==> config.mk <==
export PLATFORM = ihp-sg13g2
export DESIGN_NAME = mem_arbiter
export DESIGN_NICKNAME = d
export VERILOG_FILES = /design/src/rtl/mem_arbiter.sv
export SDC_FILE = /design/constraint.sdc
export NUM_CORES = 1
export LEC_CHECK = 0
export ABC_AREA = 1
export BUFFER_PORTS_ARGS = -buffer_cell sg13g2_buf_4
export CAP_MARGIN = 20
export CORE_UTILIZATION = 26
export CTS_CLUSTER_DIAMETER = 120
export CTS_CLUSTER_SIZE = 4
export DETAILED_ROUTE_END_ITERATION = 6
export PLACE_DENSITY_LB_ADDON = 0.3
export SYNTH_ARGS = -nofsm -noshare
export SYNTH_HDL_FRONTEND = slang
export SYNTH_SLANG_ARGS = --single-unit
==> constraint.sdc <==
create_clock -name iClk -period 2.8 [get_ports iClk]
set_clock_uncertainty 0.1 [all_clocks]
set_input_delay 0 -clock iClk [delete_from_list [all_inputs] [get_ports iClk]]
set_output_delay 0 -clock iClk [all_outputs]
set_load 0.02 [all_outputs]
==> src/rtl/mem_arbiter.sv <==
// mem_arbiter: round-robin arbiter sharing one memory port between the CPU and a debug/loader port.
// Ports: iClk/iRst (sync active-high); CPU side iCpu_Read/iCpu_Write/iCpu_Addr/iCpu_WData -> oCpu_RData/oCpu_Rdy;
// debug side iDbg_Req/iDbg_We/iDbg_Addr/iDbg_WData -> oDbg_Gnt/oDbg_Done/oDbg_RData;
// memory side oMem_Addr/oMem_WData/oMem_Read/oMem_Write <- iMem_RData (valid in the last access cycle).
module mem_arbiter #(
  parameter int MEM_LATENCY = 2
) (
  input  logic        iClk,
  input  logic        iRst,
  input  logic        iCpu_Read,
  input  logic        iCpu_Write,
  input  logic [31:0] iCpu_Addr,
  input  logic [31:0] iCpu_WData,
  output logic [31:0] oCpu_RData,
  output logic        oCpu_Rdy,
  input  logic        iDbg_Req,
  input  logic        iDbg_We,
  input  logic [31:0] iDbg_Addr,
  input  logic [31:0] iDbg_WData,
  output logic        oDbg_Gnt,
  output logic        oDbg_Done,
  output logic [31:0] oDbg_RData,
  output logic [31:0] oMem_Addr,
  output logic [31:0] oMem_WData,
  output logic        oMem_Read,
  output logic        oMem_Write,
  input  logic [31:0] iMem_RData
);
  localparam logic [2:0] IDLE     = 3'd0;
  localparam logic [2:0] CPU_ACC  = 3'd1;
  localparam logic [2:0] DBG_ACC  = 3'd2;
  localparam logic [2:0] CPU_DONE = 3'd3;
  localparam logic [2:0] DBG_DONE = 3'd4;
  logic [2:0]  state_q, state_d;
  logic [3:0]  cnt_q, cnt_d;
  logic        last_dbg_q, last_dbg_d;
  logic        we_q, we_d;
  logic [31:0] addr_q, addr_d;
  logic [31:0] wdata_q, wdata_d;
  logic [31:0] cpu_rdata_q, cpu_rdata_d;
  logic [31:0] dbg_rdata_q, dbg_rdata_d;
  logic        cpu_req, grant_dbg, acc, last;
  assign cpu_req   = iCpu_Read | iCpu_Write;
  // debug wins when alone, or on a tie when the CPU was granted last
  assign grant_dbg = iDbg_Req & (~cpu_req | ~last_dbg_q);
  assign acc       = (state_q == CPU_ACC) | (state_q == DBG_ACC);
  assign last      = acc & (cnt_q == 4'd0);
  always_comb begin
    state_d     = state_q;
    cnt_d       = cnt_q;
    last_dbg_d  = last_dbg_q;
    we_d        = we_q;
    addr_d      = addr_q;
    wdata_d     = wdata_q;
    cpu_rdata_d = cpu_rdata_q;
    dbg_rdata_d = dbg_rdata_q;
    if (state_q == IDLE && (cpu_req | iDbg_Req)) begin
      state_d    = grant_dbg ? DBG_ACC : CPU_ACC;
      cnt_d      = 4'(MEM_LATENCY - 1);
      last_dbg_d = grant_dbg;
      addr_d     = grant_dbg ? iDbg_Addr : iCpu_Addr;
      wdata_d    = grant_dbg ? iDbg_WData : iCpu_WData;
      we_d       = grant_dbg ? iDbg_We : iCpu_Write;
    end else if (acc) begin
      cnt_d       = last ? 4'd0 : cnt_q - 4'd1;
      state_d     = !last ? state_q : (state_q == CPU_ACC) ? CPU_DONE : DBG_DONE;
      cpu_rdata_d = (last & ~we_q & (state_q == CPU_ACC)) ? iMem_RData : cpu_rdata_q;
      dbg_rdata_d = (last & ~we_q & (state_q == DBG_ACC)) ? iMem_RData : dbg_rdata_q;
    end else if (state_q == CPU_DONE || state_q == DBG_DONE) begin
      state_d = IDLE;
    end
  end
  always_ff @(posedge iClk) begin
    if (iRst) begin
      state_q     <= IDLE;
      cnt_q       <= 4'd0;
      last_dbg_q  <= 1'b1;
      we_q        <= 1'b0;
      addr_q      <= '0;
      wdata_q     <= '0;
      cpu_rdata_q <= '0;
      dbg_rdata_q <= '0;
    end else begin
      state_q     <= state_d;
      cnt_q       <= cnt_d;
      last_dbg_q  <= last_dbg_d;
      we_q        <= we_d;
      addr_q      <= addr_d;
      wdata_q     <= wdata_d;
      cpu_rdata_q <= cpu_rdata_d;
      dbg_rdata_q <= dbg_rdata_d;
    end
  end
  // every output is forced low while reset is held, even before the first reset edge
  assign oMem_Read  = ~iRst & acc & ~we_q;
  assign oMem_Write = ~iRst & acc & we_q;
  assign oMem_Addr  = (~iRst & acc) ? addr_q : '0;
  assign oMem_WData = (~iRst & acc) ? wdata_q : '0;
  assign oCpu_Rdy   = ~iRst & ((state_q == CPU_DONE) | ~cpu_req);
  assign oCpu_RData = iRst ? '0 : cpu_rdata_q;
  assign oDbg_Gnt   = ~iRst & ((state_q == DBG_ACC) | (state_q == DBG_DONE));
  assign oDbg_Done  = ~iRst & (state_q == DBG_DONE);
  assign oDbg_RData = iRst ? '0 : dbg_rdata_q;
endmodule

==> impl_metrics.json <==
{
  "ir_drop_mv": 7.04,
  "reg2reg_slack_ns": 0.65,
  "dr.pass1.iters": 4,
  "slew_headroom": 0.818,
  "place_congestion": 0.548,
  "post-route-min-period_ns": 2.26,
  "worst_slew_pin_slew_ns": 0.456,
  "cts_setup_buffers": 0,
  "drc_errors": 0,
  "route.metal4.wl_um": 492,
  "p_total_w": 0.00818,
  "cp_num_buf_inv": 8,
  "yosys_warnings": 1,
  "postRouteAntennaNets": 0,
  "synth_common_cells": "240 x nand2_1, 225 x nor2_1, 161 x inv_1, 137 x dfrbpq_1, 109 x nor2b_1",
  "max_cap_viol_count": 0,
  "clk_pin_slew_worst_paths_ns": 0.03,
  "min_path_type": "input pin to flop",
  "die_width_um": 269,
  "ys_types": 21,
  "h-tree-depth": 5,
  "synth_area_sq_um": 14200,
  "diodes": 0,
  "rsz0062_at_grt": "false",
  "hold_slack_ns": 0.103,
  "grt_pass1_wl_um": 63500,
  "synth.top_cell.area_share": 0.472,
  "synthCells": 1104,
  "grt_pass1_vias": 9090,
  "max_freq_mhz": 443,
  "wl_um": 41500,
  "cts-buffers-inserted": 49,
  "root_buffer": "buf_8",
  "place_inst": 1568,
  "grt_max_degree": 17,
  "row_count": 61,
  "wl_metal2_um": 20000,
  "reg2reg_to": "addr_q[23]",
  "worstHoldStart": "iMem_RData[30]",
  "wire_per_inst_um": 23.1,
  "setup_violations": 0,
  "endpoint_kind": "flop",
  "synth_area_leader_cell": "dfrbpq_1",
  "dp.final_hpwl_um": 32600,
  "synth_seq_cells": 137,
  "period_share": 0.806,
  "yosysMostFrequentCell": "nand2_1",
  "synth_area_leaders": "dfrbpq_1 47%, nand2_1 12%, nor2_1 11%, nor2b_1 7.0%, inv_1 6.2%",
  "postCtsResizedCells": 0,
  "path_delay_family": "buffers and inverters",
  "numClockSinks": 137,
  "via_per_inst": 4.68,
  "taps": 0,
  "clk_latency_ns": 0.37,
  "start_util": 0.264,
  "portBuffers": 298,
  "slew_violations": 0,
  "die_area_sq_um": 72300,
  "finalSetupTns_ns": 0,
  "grt-ovfl-total": 0,
  "hold_viol_final": 0,
  "total_leakage_power_nw": 2070,
  "synthFlopType": "dfrbpq_1",
  "hold_buffers": 166,
  "p_per_area_nw_per_um2": 344,
  "layout.cells.non_filler": 1792,
  "via_count": 8378,
  "path_depth": 13,
  "crit_arrival_ns": 2.40,
  "critPathMaxStageDelay_ns": 0.38,
  "drv_fanout": 1,
  "critPathRequiredTime_ns": 2.94,
  "num_io_pins": 299,
  "core-area_sq_um": 53800,
  "area_growth_pct": 67.5,
  "die_height_um": 269,
  "cts_tree": "done",
  "holdPathStages": 4,
  "grtUsageTotal": 0.0755,
  "layout.nets": 1951,
  "dr_wl_metal3_um": 21000,
  "layout_setup_ws_ns": 0.543,
  "ff2ff_path_depth": 10,
  "critPathKind": "input pin to flop",
  "drtIter0Drc": 281,
  "status": "finished, violations left",
  "r2r-start": "last_dbg_q",
  "seq_area_frac_synth": 0.472,
  "holdPathEnd": "cpu_rdata_q[30]",
  "place_worst_setup_slack_ns": 0.946,
  "slowest_stage": "dlygate4sd3_1",
  "cts_buffer_depth": 3,
  "crit_chain": "dlygate4sd3_1, buf_4, nor3_1, dlygate4sd3_1, nor2_2, nand2_2, inv_4, buf_1, buf_1, buf_1, a21oi_1, a21oi_1, dlygate4sd3_1",
  "drive_gt1_frac": 0.200,
  "synth_area_per_cell_sq_um": 12.9,
  "crit_path_max_fanout": 8,
  "antenna_found_initial": 0,
  "violations": "max-fanout violations",
  "worstSetupStartpointType": "input pin"
}
[cell families (layout without fill, tap and decap cells)]
group	after synthesis	after routing	share of synthesized area
AND/OR/NAND/NOR	622	622	0.343
other	1	137	0.000511
buffers and inverters	234	786	0.114
flip-flops	137	137	0.472
AO/OA/AOI/OAI	110	110	0.0706
[power breakdown]
group          switching, W  internal [W]
Combinational       0.00123       0.00117
Clock              0.000750       0.00170
Sequential        0.0000962       0.00322
[state kept, by name, indices dropped and copies added, names as in the netlist]
register     cells
state_q          3
dbg_rdata_q     32
we_q             1
wdata_q         32
cnt_q            4
addr_q          32
cpu_rdata_q     32
last_dbg_q       1
[layout by cell type, fill, tap and decap left out, types with 2 or more instances in the layout]
cell	n
buf_4	298
nand2_1	240
nor2_1	225
inv_1	170
dlygate4sd3_1	166
dfrbpq_1	137
tiehi	137
nor2b_1	109
buf_1	98
a21oi_1	85
nand4_1	33
buf_8	33
o21ai_1	24
buf_16	16
nand3_1	7
nand2_2	4
inv_2	2
nor2_2	2
inv_4	2
[through the flow]
stage | utilization | area, sq um
floorplan | - | 15200
global placement | 0.363 | 19500
detailed placement | 0.363 | 19500
CTS | 0.443 | 23800
global route | 0.443 | 23800
finish | 0.443 | 23800
[worst max path at each step]
stage | start | endpoint
CTS | iDbg_Req | addr_q[23]
detailed placement | state_q[0] | cpu_rdata_q[27]
floorplan | state_q[0] | dbg_rdata_q[10]
finish | iCpu_Read | addr_q[23]
global route | iCpu_Read | addr_q[25]
global placement | state_q[0] | cpu_rdata_q[27]
[cell type report]
| class | count | area (sq um) |
|---|---|---|
| Clock buffer | 49 | 1500 |
| Clock inverter | 9 | 49.0 |
| Fill cell | 3311 | 30000 |
| Inverter | 165 | 913 |
| Multi-Input combinational cell | 732 | 5880 |
| Sequential cell | 137 | 6710 |
| Tie cell | 137 | 994 |
| Timing Repair Buffer | 563 | 7760 |
[layer usage]
layer / share of wire / GRT usage / vias to the layer above
Metal1: - / - / 4648
Metal5: 0 / 0 / -
Metal4: 0.012 / 0 / 0
Metal2: 0.48 / 0.168 / 3652
Metal3: 0.51 / 0.136 / 78
[worst reg2reg max path, stage by stage (launching register included)]
cell,delay (ns)
dfrbpq_1,0.19
a21oi_1,0.07
dlygate4sd3_1,0.38
nand2_2,0.16
inv_4,0.07
buf_1,0.15
buf_1,0.16
buf_1,0.19
a21oi_1,0.10
a21oi_1,0.07
dlygate4sd3_1,0.38
No activity file was read; power rests on OpenSTA's default activity.
